File: src/rtl/stage_enable_sequencer_pkg.sv
// Shared ISA definitions for the issue sequencer: opcode fields, FSM states
// and a small decode helper that sorts an opcode into an instruction class.
package mips_isa_defs;

    localparam int OP_MSB = 19;
    localparam int OP_LSB = 15;

    localparam logic [4:0] OP_HLT        = 5'b10001;
    localparam logic [4:0] OP_LD         = 5'b10100;
    localparam logic [2:0] OP_JMP_PREFIX = 3'b111;

    localparam int BUB_W = 8;

    typedef enum logic [1:0] {
        ST_RUN    = 2'd0,
        ST_BUBBLE = 2'd1,
        ST_DRAIN  = 2'd2,
        ST_HALT   = 2'd3
    } seq_state_e;

    typedef enum logic [1:0] {
        INS_NORMAL = 2'd0,
        INS_LD     = 2'd1,
        INS_JMP    = 2'd2,
        INS_HLT    = 2'd3
    } ins_class_e;

    // Halt outranks jump outranks load; a class whose bubble count is zero
    // decays to normal so it never enters BUBBLE.
    function automatic ins_class_e classify_op(input logic [4:0] op,
                                               input logic     ldHasBubbles,
                                               input logic     jmpHasBubbles);
        if (op == OP_HLT)
            return INS_HLT;
        else if ((op[4:2] == OP_JMP_PREFIX) && jmpHasBubbles)
            return INS_JMP;
        else if ((op == OP_LD) && ldHasBubbles)
            return INS_LD;
        else
            return INS_NORMAL;
    endfunction

endpackage

File: src/rtl/stage_enable_sequencer_token_shift.sv
// Valid-token shift register: one bit per pipeline stage, fed by the issue
// strobe, so each stage enable fires a fixed number of cycles after issue.
module stage_token_shift #(
    parameter int DEPTH = 5
) (
    input  logic             i_clk,
    input  logic             i_rst_n,
    input  logic             i_token,
    output logic [DEPTH-1:0] o_en
);

    logic [DEPTH-1:0] r_en;

    // The cast keeps the low DEPTH bits, which also covers DEPTH == 1.
    always_ff @(posedge i_clk or negedge i_rst_n) begin
        if (!i_rst_n)
            r_en <= '0;
        else
            r_en <= DEPTH'({r_en, i_token});
    end

    assign o_en = r_en;

endmodule

File: src/rtl/stage_enable_sequencer.sv
// Issue/stage-enable controller for the 5-stage MIPS datapath: decides issue,
// inserts load/jump bubbles, drains on halt and counts issued instructions.
module stage_enable_sequencer
    import mips_isa_defs::*;
#(
    parameter int DEPTH       = 5,
    parameter int LD_BUBBLES  = 1,
    parameter int JMP_BUBBLES = 2,
    parameter int CNT_W       = 16
) (
    input  logic             Clk,
    input  logic             Rst_n,
    input  logic [19:0]      Ins,
    input  logic             Ins_valid,
    input  logic             Resume,
    output logic             Issue,
    output logic [DEPTH-1:0] En,
    output logic             Halted,
    output logic [CNT_W-1:0] Inst_cnt
);

    localparam logic [BUB_W-1:0] LD_RELOAD  = BUB_W'((LD_BUBBLES  > 0) ? LD_BUBBLES  - 1 : 0);
    localparam logic [BUB_W-1:0] JMP_RELOAD = BUB_W'((JMP_BUBBLES > 0) ? JMP_BUBBLES - 1 : 0);

    seq_state_e       r_state;
    logic [BUB_W-1:0] r_bub_cnt;
    logic             r_halted;
    logic [CNT_W-1:0] r_inst_cnt;

    logic             w_issue;
    ins_class_e       w_class;
    logic [DEPTH-1:0] w_en_next;
    logic             w_drain_done;
    logic             w_unused_ins_bits;

    assign w_unused_ins_bits = ^Ins[OP_LSB-1:0];

    // Reset gates issue directly, since the state already reads RUN while held in reset.
    assign w_issue = Rst_n && (r_state == ST_RUN) && Ins_valid;
    assign w_class = classify_op(Ins[OP_MSB:OP_LSB], LD_BUBBLES != 0, JMP_BUBBLES != 0);

    // Leave DRAIN one edge early so Halted lands in the first cycle En is empty.
    assign w_en_next    = En << 1;
    assign w_drain_done = (w_en_next == '0);

    always_ff @(posedge Clk or negedge Rst_n) begin
        if (!Rst_n) begin
            r_state   <= ST_RUN;
            r_bub_cnt <= '0;
            r_halted  <= 1'b0;
        end else begin
            case (r_state)
                ST_RUN: begin
                    if (w_issue) begin
                        case (w_class)
                            INS_HLT: r_state <= ST_DRAIN;
                            INS_JMP: begin
                                r_state   <= ST_BUBBLE;
                                r_bub_cnt <= JMP_RELOAD;
                            end
                            INS_LD: begin
                                r_state   <= ST_BUBBLE;
                                r_bub_cnt <= LD_RELOAD;
                            end
                            default: r_state <= ST_RUN;
                        endcase
                    end
                end
                ST_BUBBLE: begin
                    if (r_bub_cnt == '0)
                        r_state <= ST_RUN;
                    else
                        r_bub_cnt <= r_bub_cnt - 1'b1;
                end
                ST_DRAIN: begin
                    if (w_drain_done) begin
                        r_state  <= ST_HALT;
                        r_halted <= 1'b1;
                    end
                end
                ST_HALT: begin
                    if (Resume) begin
                        r_state  <= ST_RUN;
                        r_halted <= 1'b0;
                    end
                end
                default: r_state <= ST_RUN;
            endcase
        end
    end

    always_ff @(posedge Clk or negedge Rst_n) begin
        if (!Rst_n)
            r_inst_cnt <= '0;
        else if (w_issue && (r_inst_cnt != '1))
            r_inst_cnt <= r_inst_cnt + 1'b1;
    end

    stage_token_shift #(
        .DEPTH(DEPTH)
    ) u_token_shift (
        .i_clk   (Clk),
        .i_rst_n (Rst_n),
        .i_token (w_issue),
        .o_en    (En)
    );

    assign Issue    = w_issue;
    assign Halted   = r_halted;
    assign Inst_cnt = r_inst_cnt;

endmodule
File: config.mk
export PLATFORM = asap7
export DESIGN_NAME = stage_enable_sequencer
export DESIGN_NICKNAME = d
export VERILOG_FILES = /design/src/rtl/stage_enable_sequencer_pkg.sv /design/src/rtl/stage_enable_sequencer_token_shift.sv /design/src/rtl/stage_enable_sequencer.sv
export SDC_FILE = /design/constraint.sdc
export NUM_CORES = 1
export LEC_CHECK = 0
export ABC_AREA = 1
export ABC_CLOCK_PERIOD_IN_PS = 190
export BUFFER_PORTS_ARGS = -buffer_cell BUFx4_ASAP7_75t_R
export CORE_MARGIN = 1
export CORE_UTILIZATION = 33
export CORNER = BC
export DETAILED_ROUTE_END_ITERATION = 16
export PLACE_DENSITY = 0.53
export SLEW_MARGIN = 20
export SYNTH_ARGS = -nofsm -noshare
export SYNTH_HDL_FRONTEND = slang
export SYNTH_HIERARCHICAL = 1
export SYNTH_MINIMUM_KEEP_SIZE = 0
export SYNTH_SLANG_ARGS = --single-unit
File: constraint.sdc
# times in ps, capacitances in fF
create_clock -name Clk -period 190 [get_ports Clk]
set_clock_uncertainty 10 [all_clocks]
set_input_delay 19 -clock Clk [delete_from_list [all_inputs] [get_ports Clk]]
set_output_delay 19 -clock Clk [all_outputs]
set_load 2 [all_outputs]
==> flow_metrics.tcl, run 1 <==
set metrics [dict create \
    status "finished, final reports clean" \
    synth_simple_gate_area_share_pct 31.75 \
    cts_tree "done" \
    hold_viol 0 \
    coreArea_um2 91.34 \
    start_util_pct 33.98 \
    syn_avg_cell_area_um2 0.1332 \
    worst_slew_pin_slew_ps 76.22 \
    cp_slowest_cell "DFFASRHQNx1" \
    crit_start "Inst_cnt[1]" \
    netlist.area_leader.share_pct 39.08 \
    num-nets-final 357 \
    fin_util_pct 45.55 \
    synth_area_leaders "DFFASRHQNx1 39%, NAND2x1 12%, NOR2x1 9.0%, OAI21x1 8.6%, AOI21x1 4.5%" \
    fin_hold_ws_ps 3.769 \
    io_pins 47 \
    crit_path_end "Inst_cnt[10]" \
    cts.sinks 32 \
    area_growth_pct 34.05 \
    antenna_left 0 \
    yosysSeqAreaShare_pct 39.08 \
    grt_pass1_wl_um 916 \
    reg2reg_from "Inst_cnt[1]" \
    hold_path.class "input port to flip-flop" \
    cts_root_buffer "BUFx2" \
    vias_per_cell 5.252 \
    end_kind "flip-flop" \
    grt_pass1_vias 2072 \
    placed_area_um2 39.61 \
    clock_latency_ps 38 \
    max_stage_delay_ps 51 \
    required_ps 205 \
    synth_top_area_cell "DFFASRHQNx1" \
    clkTransAtPathRegs_ps 24 \
    cp_data_arrival_time_ps 204 \
    grt-ovfl-total 0 \
    cts_made_buffers 5 \
    p_per_area_nw_per_um2 32330 \
    netlist_instances 233 \
    drt_pass1_iterations 3 \
    fmax_mhz 5289 \
    antenna_cells 0 \
    path_cells "NOR2x2, NAND2x2, NOR2x2, NAND2x2, XOR2x2, NAND2x1, NAND2x1" \
    setup_violations 0 \
    chipWidth_um 11.70 \
    final_cell_area_um2 41.61 \
    start_kind "flip-flop" \
    min_path_cells 6 \
    slew_viol_final 0 \
    io_buffers 31 \
    wl_per_cell_um 1.312 \
    synth_compound_area_share_pct 17.05 \
    slew_headroom_pct 76.18 \
    ys_ff_latch 32 \
    drt-m2-wl_um 236 \
    r2r_slack_ps 0.9 \
    synth_comb_area_leader "simple AND/OR/NAND/NOR gates" \
    dp_cells 387 \
    ir_worst_vdd_v 0.009264 \
    final_cells 404 \
    synth_fa_ha_area_share_pct 0 \
    dp_hpwl_um 405.4 \
    die_area_um2 136.8 \
    drc 0 \
    num-fill-cells 535 \
    drt_first_iter_violations 53 \
    dr_wl_m4_um 29 \
    reg2reg_depth 7 \
    power_leakage_nw 23.46 \
    h-tree-depth 2 \
    synth.yosys.warnings 33 \
    grt_max_degree 33 \
    vias 2122 \
    ys_types 26 \
    postRouteWirelength_um 530 \
    path_class "flip-flop to flip-flop" \
    drive_gt1_share_pct 33.83 \
    synth_area_um2 31.04 \
    fin_crit_ps 189.1 \
    globalplace.congestion 0.5125 \
    rsz0062_at_grt "yes" \
    maxCapViolCount 0 \
    die_height_um 11.70 \
    min_period_over_period_pct 99.52 \
    worstReg2RegEnd "Inst_cnt[10]" \
    synth-xor-area-share_pct 3.617 \
    rows 35 \
    ctsLongestPathBuffers 2 \
    track_usage_pct 5.174 \
    worstPathMaxFanout 7 \
    dr_wl_m3_um 242 \
]
## cell type report
cell class | count | area [um2] | area share, %
flip-flops and latches | 32 | 12.13 | 29.15
clock buffers | 8 | 1.006 | 2.418
tie cells | 32 | 1.400 | 3.364
multi-input cells | 155 | 16.58 | 39.84
repair buffers | 68 | 6.532 | 15.70
inverters | 39 | 1.925 | 4.625
well taps | 70 | 2.041 | 4.905
## layer usage
metal	global-route usage (%)	share of wire [%]	vias up
M1	-	-	883
M6	0	0	0
M5	1.735	4.2	0
M2	12.18	45	1167
M3	9.719	46	50
M7	0	0	-
M4	1.793	5.5	22
## what timing repair did
action,4_1_cts,5_1_grt
resized for setup,2,2
hold buffers,3,0
setup endpoints to repair,4,12
endpoints found under the hold margin,33,0
pin swaps,0,3
setup buffers,0,6
## layout by cell type, fill, tap and decap left out, types with 2 or more instances in the layout
cell / n
TIEHIx1: 32
NAND2x2: 7
BUFx12: 2
INVx2: 2
AND2x2: 6
INVx3: 5
INVx1: 31
AO21x1: 6
NOR2x1: 32
DFFASRHQNx1: 32
NAND2x1: 39
BUFx3: 31
NOR2x2: 2
AND4x1: 2
BUFx2: 8
BUFx4: 31
AND2x4: 2
XOR2x2: 7
AND3x1: 6
BUFx6f: 3
OA21x2: 3
OAI21x1: 23
AOI21x1: 12
NAND3x1: 4
## logic make-up (layout without fill, tap and decap cells)
kind of cell,Yosys count,count (layout)
and+or+nand+nor,102,102
buffers and inverters,44,115
AOI/OAI and AO/OA,46,46
other,2,32
DFF,32,32
xor gates and xnor gates,7,7
## flip-flops by register name, summed over array words and instances (netlist names)
name                cells
u_token_shift/o_en      5
r_bub_cnt               8
Halted                  1
Inst_cnt               16
r_state                 2
## how the worst min path moves through the flow
stage | from | endpoint
floorplan | Rst_n | Halted
global placement | u_token_shift/o_en[1] | u_token_shift/o_en[2]
detailed placement | u_token_shift/o_en[3] | u_token_shift/o_en[4]
CTS | Ins_valid | u_token_shift/o_en[0]
global route | Ins[19] | r_bub_cnt[0]
finish | Ins[19] | r_bub_cnt[0]
## worst max-delay path: cells and delay by family (launching register included)
| family | cells | cell delay, ps |
|---|---|---|
| and+or+nand+nor | 6 | 85 |
| DFF | 1 | 51 |
| xor gates and xnor gates | 1 | 27 |
## through the flow
stage	setup slack [ps]	setup TNS [ps]	power [W]
final	0.9185	0	0.001345
after global routing	-4.265	-8.544	0.001400
after CTS	-1.563	-1.563	0.001349
after detailed placement	-1.326	-2.175	0.001123
after global placement	0.4225	0	0.001120
after floorplan	-18.50	-45.75	0.0009211
## synthesized netlist by cell type
master / instances
INVx3: 5
NOR3x1: 2
AO211x2: 1
BUFx2: 1
NOR2x1: 32
BUFx4f: 1
AOI22x1: 1
NAND2x2: 4
BUFx6f: 3
AOI21x1: 12
TIEHIx1: 2
AND2x2: 6
INVx4: 1
AND4x1: 2
AO21x1: 6
OA21x2: 3
INVx2: 2
NOR2x2: 2
OAI21x1: 23
NAND2x1: 42
NAND3x1: 4
AND3x1: 6
INVx1: 31
XOR2x2: 7
DFFASRHQNx1: 32
AND2x4: 2
## power breakdown
group / internal (W) / leakage, nW / switching (W)
registers: 0.000295 / 3.42 / 0.0000515
logic: 0.000359 / 19.2 / 0.000417
clock network: 0.000130 / 0.826 / 0.0000924
total: 0.000784 / 23.5 / 0.000561
No activity file was read; power rests on OpenSTA's default activity.
==> inputs of run 2 (changes only) <==
--- a/config.mk
+++ b/config.mk
@@ -11,7 +11,9 @@
 export CORE_MARGIN = 1
 export CORE_UTILIZATION = 33
 export CORNER = BC
+export CTS_BUF_LIST = BUFx2_ASAP7_75t_R BUFx4_ASAP7_75t_R BUFx8_ASAP7_75t_R
 export DETAILED_ROUTE_END_ITERATION = 16
+export MAX_ROUTING_LAYER = M5
 export PLACE_DENSITY = 0.53
 export SLEW_MARGIN = 20
 export SYNTH_ARGS = -nofsm -noshare
==> flow_metrics.tcl, run 2 (synthesized netlist as in run 1, its figures left out) <==
set metrics [dict create \
    clock_latency_ps 38 \
    tns_ps 0 \
    die_area_um2 136.8 \
    path_class "flip-flop to flip-flop" \
    ir_worst_vdd_v 0.007138 \
    ctsLongestPathBuffers 2 \
    hold_viol 0 \
    grt_pass1_wl_um 912 \
    track_usage_pct 6.638 \
    rsz0062_at_grt "yes" \
    fin_crit_ps 186.6 \
    globalplace.congestion 0.5465 \
    cts_tree "done" \
    cp_top_family "simple AND/OR/NAND/NOR gates" \
    drt_pass1_iterations 2 \
    end_kind "flip-flop" \
    worstPathMaxFanout 7 \
    chipWidth_um 11.70 \
    num-fill-cells 511 \
    clkTransAtPathRegs_ps 24 \
    cts_root_buffer "BUFx2" \
    num-nets-final 357 \
    dp_hpwl_um 407.3 \
    die_height_um 11.70 \
    postRouteWirelength_um 528 \
    max_stage_delay_ps 52 \
    rows 35 \
    drc 0 \
    critPathBufInv 0 \
    antenna_left 0 \
    grt_max_degree 33 \
    required_ps 205 \
    fin_hold_ws_ps 4.190 \
    antenna_cells 0 \
    vias 2123 \
    start_kind "flip-flop" \
    power_w 0.001271 \
    p_per_area_nw_per_um2 30750 \
    drt_first_iter_violations 29 \
    fin_util_pct 45.24 \
    cp_data_arrival_time_ps 202 \
    h-tree-depth 2 \
    min_period_over_period_pct 98.23 \
    grt_pass1_vias 2089 \
    slew_viol_final 0 \
    setup_violations 0 \
    path_cells "NOR2x2, NAND2x2, NOR2x2, NAND2x2, XOR2x2, NAND2x1, NAND2x1" \
    cp_slowest_cell "DFFASRHQNx1" \
    io_buffers 31 \
    r2r_slack_ps 3 \
    area_growth_pct 33.11 \
    layout_common_cells "39 x NAND2x1, 32 x DFFASRHQNx1, 32 x TIEHIx1" \
    start_util_pct 33.98 \
    fmax_mhz 5358 \
    maxCapViolCount 0 \
    status "finished, final reports clean" \
    wl_per_cell_um 1.307 \
    power_leakage_nw 23.13 \
    cts.sinks 32 \
    io_pins 47 \
    vias_per_cell 5.255 \
    largest_reg_flops 16 \
    drive_gt1_share_pct 34.13 \
    cts_made_buffers 5 \
    final_common_cell "NAND2x1" \
    coreArea_um2 91.34 \
    worst_slew_pin_slew_ps 75.44 \
    hold_path.class "input port to flip-flop" \
    slew_headroom_pct 76.43 \
    grt-ovfl-total 0 \
]
-- run 2: final cells by class --
cell class,count,area (um2),share of cell area [%]
flip-flops and latches,32,12.13,29.36
clock inverters,2,0.1166,0.2823
inverters,39,1.925,4.658
repair buffers,68,6.532,15.81
clock buffers,6,0.5395,1.306
tie cells,32,1.400,3.387
multi-input cells,155,16.64,40.26
well taps,70,2.041,4.940
-- run 2: worst min-delay path: stages --
cell     delay (ps)
BUFx4            15
NAND2x1           7
OAI21x1          10
OAI21x1           6
OAI21x1           5
OAI21x1           5
-- run 2: final timing paths --
check                                   endpoint  cells after the start                   from
max                                 Inst_cnt[10]                      7            Inst_cnt[0]
min                                 r_bub_cnt[0]                      6                Ins[19]
max reg2reg                         Inst_cnt[10]                      7            Inst_cnt[0]
min reg2reg                u_token_shift/o_en[2]                      1  u_token_shift/o_en[1]
max in group asynchronous           Inst_cnt[13]                      3                  Rst_n
min in group asynchronous           r_bub_cnt[0]                      3                  Rst_n
-- run 2: what timing repair did --
action	in CTS	in global routing
resized for setup	2	3
setup buffers	0	6
pin swaps	0	2
hold buffers	3	0
setup endpoints to repair	4	12
endpoints found under the hold margin	33	0
-- run 2: through the flow --
stage / instances / setup slack [ps] / area (um2)
after floorplan: 263 / -18.50 / 32.47
after global placement: 387 / 0.2385 / 39.61
after detailed placement: 387 / -1.952 / 39.61
after CTS: 398 / -0.9480 / 40.65
after global routing: 404 / -1.530 / 41.32
final: 404 / 3.364 / 41.32
-- run 2: power by group --
part	internal (W)	total, W	switching (W)	leakage, nW
Clock	0.0000625	0.000155	0.0000921	0.435
Combinational	0.000354	0.000768	0.000414	19.3
Sequential	0.000295	0.000348	0.0000524	3.42
-- run 2: routing by layer --
| layer | wire, um | track usage [%] |
|---|---|---|
| M4 | 26 | 1.470 |
| M5 | 16 | 1.461 |
| M3 | 249 | 10.15 |
| M2 | 235 | 11.77 |
| M6 | 0 | - |
| M7 | 0 | - |
==> inputs of run 3 (changes only) <==
--- a/config.mk
+++ b/config.mk
@@ -9,12 +9,11 @@
 export ABC_CLOCK_PERIOD_IN_PS = 190
 export BUFFER_PORTS_ARGS = -buffer_cell BUFx4_ASAP7_75t_R
 export CORE_MARGIN = 1
-export CORE_UTILIZATION = 33
+export CORE_UTILIZATION = 52
 export CORNER = BC
 export CTS_BUF_LIST = BUFx2_ASAP7_75t_R BUFx4_ASAP7_75t_R BUFx8_ASAP7_75t_R
 export DETAILED_ROUTE_END_ITERATION = 16
-export MAX_ROUTING_LAYER = M5
-export PLACE_DENSITY = 0.53
+export PLACE_DENSITY = 0.77
 export SLEW_MARGIN = 20
 export SYNTH_ARGS = -nofsm -noshare
 export SYNTH_HDL_FRONTEND = slang
==> flow_metrics.tcl, run 3 (synthesized netlist as in run 1, its figures left out) <==
set metrics [dict create \
    io_pins 47 \
    regArea_um2 12.13 \
    area_growth_pct 31.89 \
    drt_first_iter_violations 24 \
    clkTransAtPathRegs_ps 23 \
    ctsLongestPathBuffers 2 \
    fin_crit_ps 187.9 \
    vias_per_cell 5.433 \
    tns_ps 0 \
    end_kind "flip-flop" \
    min_path_cells 3 \
    rows 28 \
    cts.sinks 32 \
    cts_tree "done" \
    fmax_mhz 5322 \
    drt_pass1_iterations 3 \
    cp_top_family "flip-flops" \
    path_cells "NOR2x2, NAND2x2, NOR3x1, AOI21x1, BUFx6f, XOR2x2" \
    maxCapViolCount 0 \
    postRouteWirelength_um 493 \
    slew_viol_final 0 \
    num-fill-cells 353 \
    die_height_um 9.726 \
    cts_made_buffers 5 \
    worst_slew_pin_slew_ps 71.97 \
    slew_headroom_pct 77.51 \
    antenna_left 0 \
    io_buffers 31 \
    drive_gt1_share_pct 33.83 \
    die_area_um2 94.60 \
    fin_hold_ws_ps 4.886 \
    sw_frac_of_total_pct 42.86 \
    hold_path.class "input port to flip-flop" \
    crit_cells 6 \
    power_leakage_nw 23.27 \
    grt_pass1_vias 2032 \
    max_stage_delay_ps 51 \
    h-tree-depth 2 \
    layout_common_cells "40 x NAND2x1, 36 x BUFx3, 32 x DFFASRHQNx1, 32 x TIEHIx1, 32 x NOR2x1" \
    p_switching_w 0.0005572 \
    start_kind "flip-flop" \
    globalplace.congestion 0.5232 \
    internal_power_w 0.0007430 \
    required_ps 207 \
    clock_power_share_pct 13.4 \
    placed_area_um2 39.41 \
    num-nets-final 360 \
    rsz0062_at_grt "yes" \
    vias 2135 \
    pwr-share-seq_pct 26.7 \
    clock_latency_ps 38 \
    dp_hpwl_um 391.6 \
    start_util_pct 53.55 \
    final_common_cell "NAND2x1" \
    critPathBufInv 1 \
    grt-ovfl-total 0 \
    largest_reg_flops 16 \
    final_cell_area_um2 40.94 \
    wl_per_cell_um 1.254 \
    combinationalPowerShare_pct 59.9 \
    cts_root_buffer "BUFx2" \
    min_period_over_period_pct 98.89 \
    reg2reg_depth 6 \
    worstPathMaxFanout 15 \
    cp_slowest_cell "DFFASRHQNx1" \
    antenna_cells 0 \
    chipWidth_um 9.726 \
    fin_util_pct 70.62 \
    track_usage_pct 6.749 \
    multi_input_area_um2 16.39 \
    grt_max_degree 33 \
    path_class "flip-flop to flip-flop" \
    cp_data_arrival_time_ps 205 \
    drc 0 \
    setup_violations 0 \
    coreArea_um2 57.97 \
    grt_pass1_wl_um 845 \
    status "finished, final reports clean" \
    hold_viol 0 \
    p_per_area_nw_per_um2 31760 \
    ir_worst_vdd_v 0.008465 \
]
==> run 3: repair_timing <==
item | 4_1_cts | 5_1_grt
resized for setup | 0 | 0
hold buffers | 3 | 0
setup endpoints to repair | 5 | 6
hold endpoints to repair | 33 | 0
setup buffers | 1 | 5
==> run 3: power by group through the flow <==
stage               registers [W]  clock network, W  logic (W)
floorplan                0.000386                 0   0.000535
global placement         0.000356                 0   0.000751
detailed placement       0.000357                 0   0.000757
CTS                      0.000349          0.000179   0.000768
global route             0.000352          0.000183   0.000813
finish                   0.000348          0.000174   0.000778
==> run 3: routing by layer <==
metal	track usage [%]	wire (um)
M6	0	0
M5	2.639	19
M7	0	0
M4	1.814	27
M3	14.08	254
M2	14.23	192
==> run 3: layout make-up <==
| class | count | share of cell area, % |
|---|---|---|
| Clock buffer | 7 | 1.745 |
| Clock inverter | 1 | 0.1781 |
| Inverter | 39 | 4.701 |
| Multi-Input combinational cell | 155 | 40.03 |
| Sequential cell | 32 | 29.63 |
| Tap cell | 56 | 3.989 |
| Tie cell | 32 | 3.419 |
| Timing Repair Buffer | 71 | 16.31 |
==> run 3: worst reg2reg max path, stage by stage, from the launching register on <==
cell	delay, ps
DFFASRHQNx1	51
NOR2x2	17
NAND2x2	17
NOR3x1	15
AOI21x1	14
BUFx6f	21
XOR2x2	32
==> run 3: per-stage QoR <==
| step | std cells | worst slack (ps) | power, W |
|---|---|---|---|
| floorplan | 263 | -18.50 | 0.0009211 |
| global placement | 376 | 1.236 | 0.001108 |
| detailed placement | 376 | 0.4534 | 0.001114 |
| CTS | 388 | 1.672 | 0.001295 |
| global route | 393 | -0.3795 | 0.001347 |
| finish | 393 | 2.103 | 0.001300 |
==> run 3: worst paths after layout <==
path	start	endpoint	slack [ps]
min in group asynchronous	Rst_n	Halted	8
hold / removal	Ins_valid	u_token_shift/o_en[0]	5
max in group asynchronous	Rst_n	Inst_cnt[10]	144
setup / recovery	Inst_cnt[1]	Inst_cnt[0]	2
setup reg to reg	Inst_cnt[1]	Inst_cnt[0]	2
hold reg to reg	u_token_shift/o_en[1]	u_token_shift/o_en[2]	25
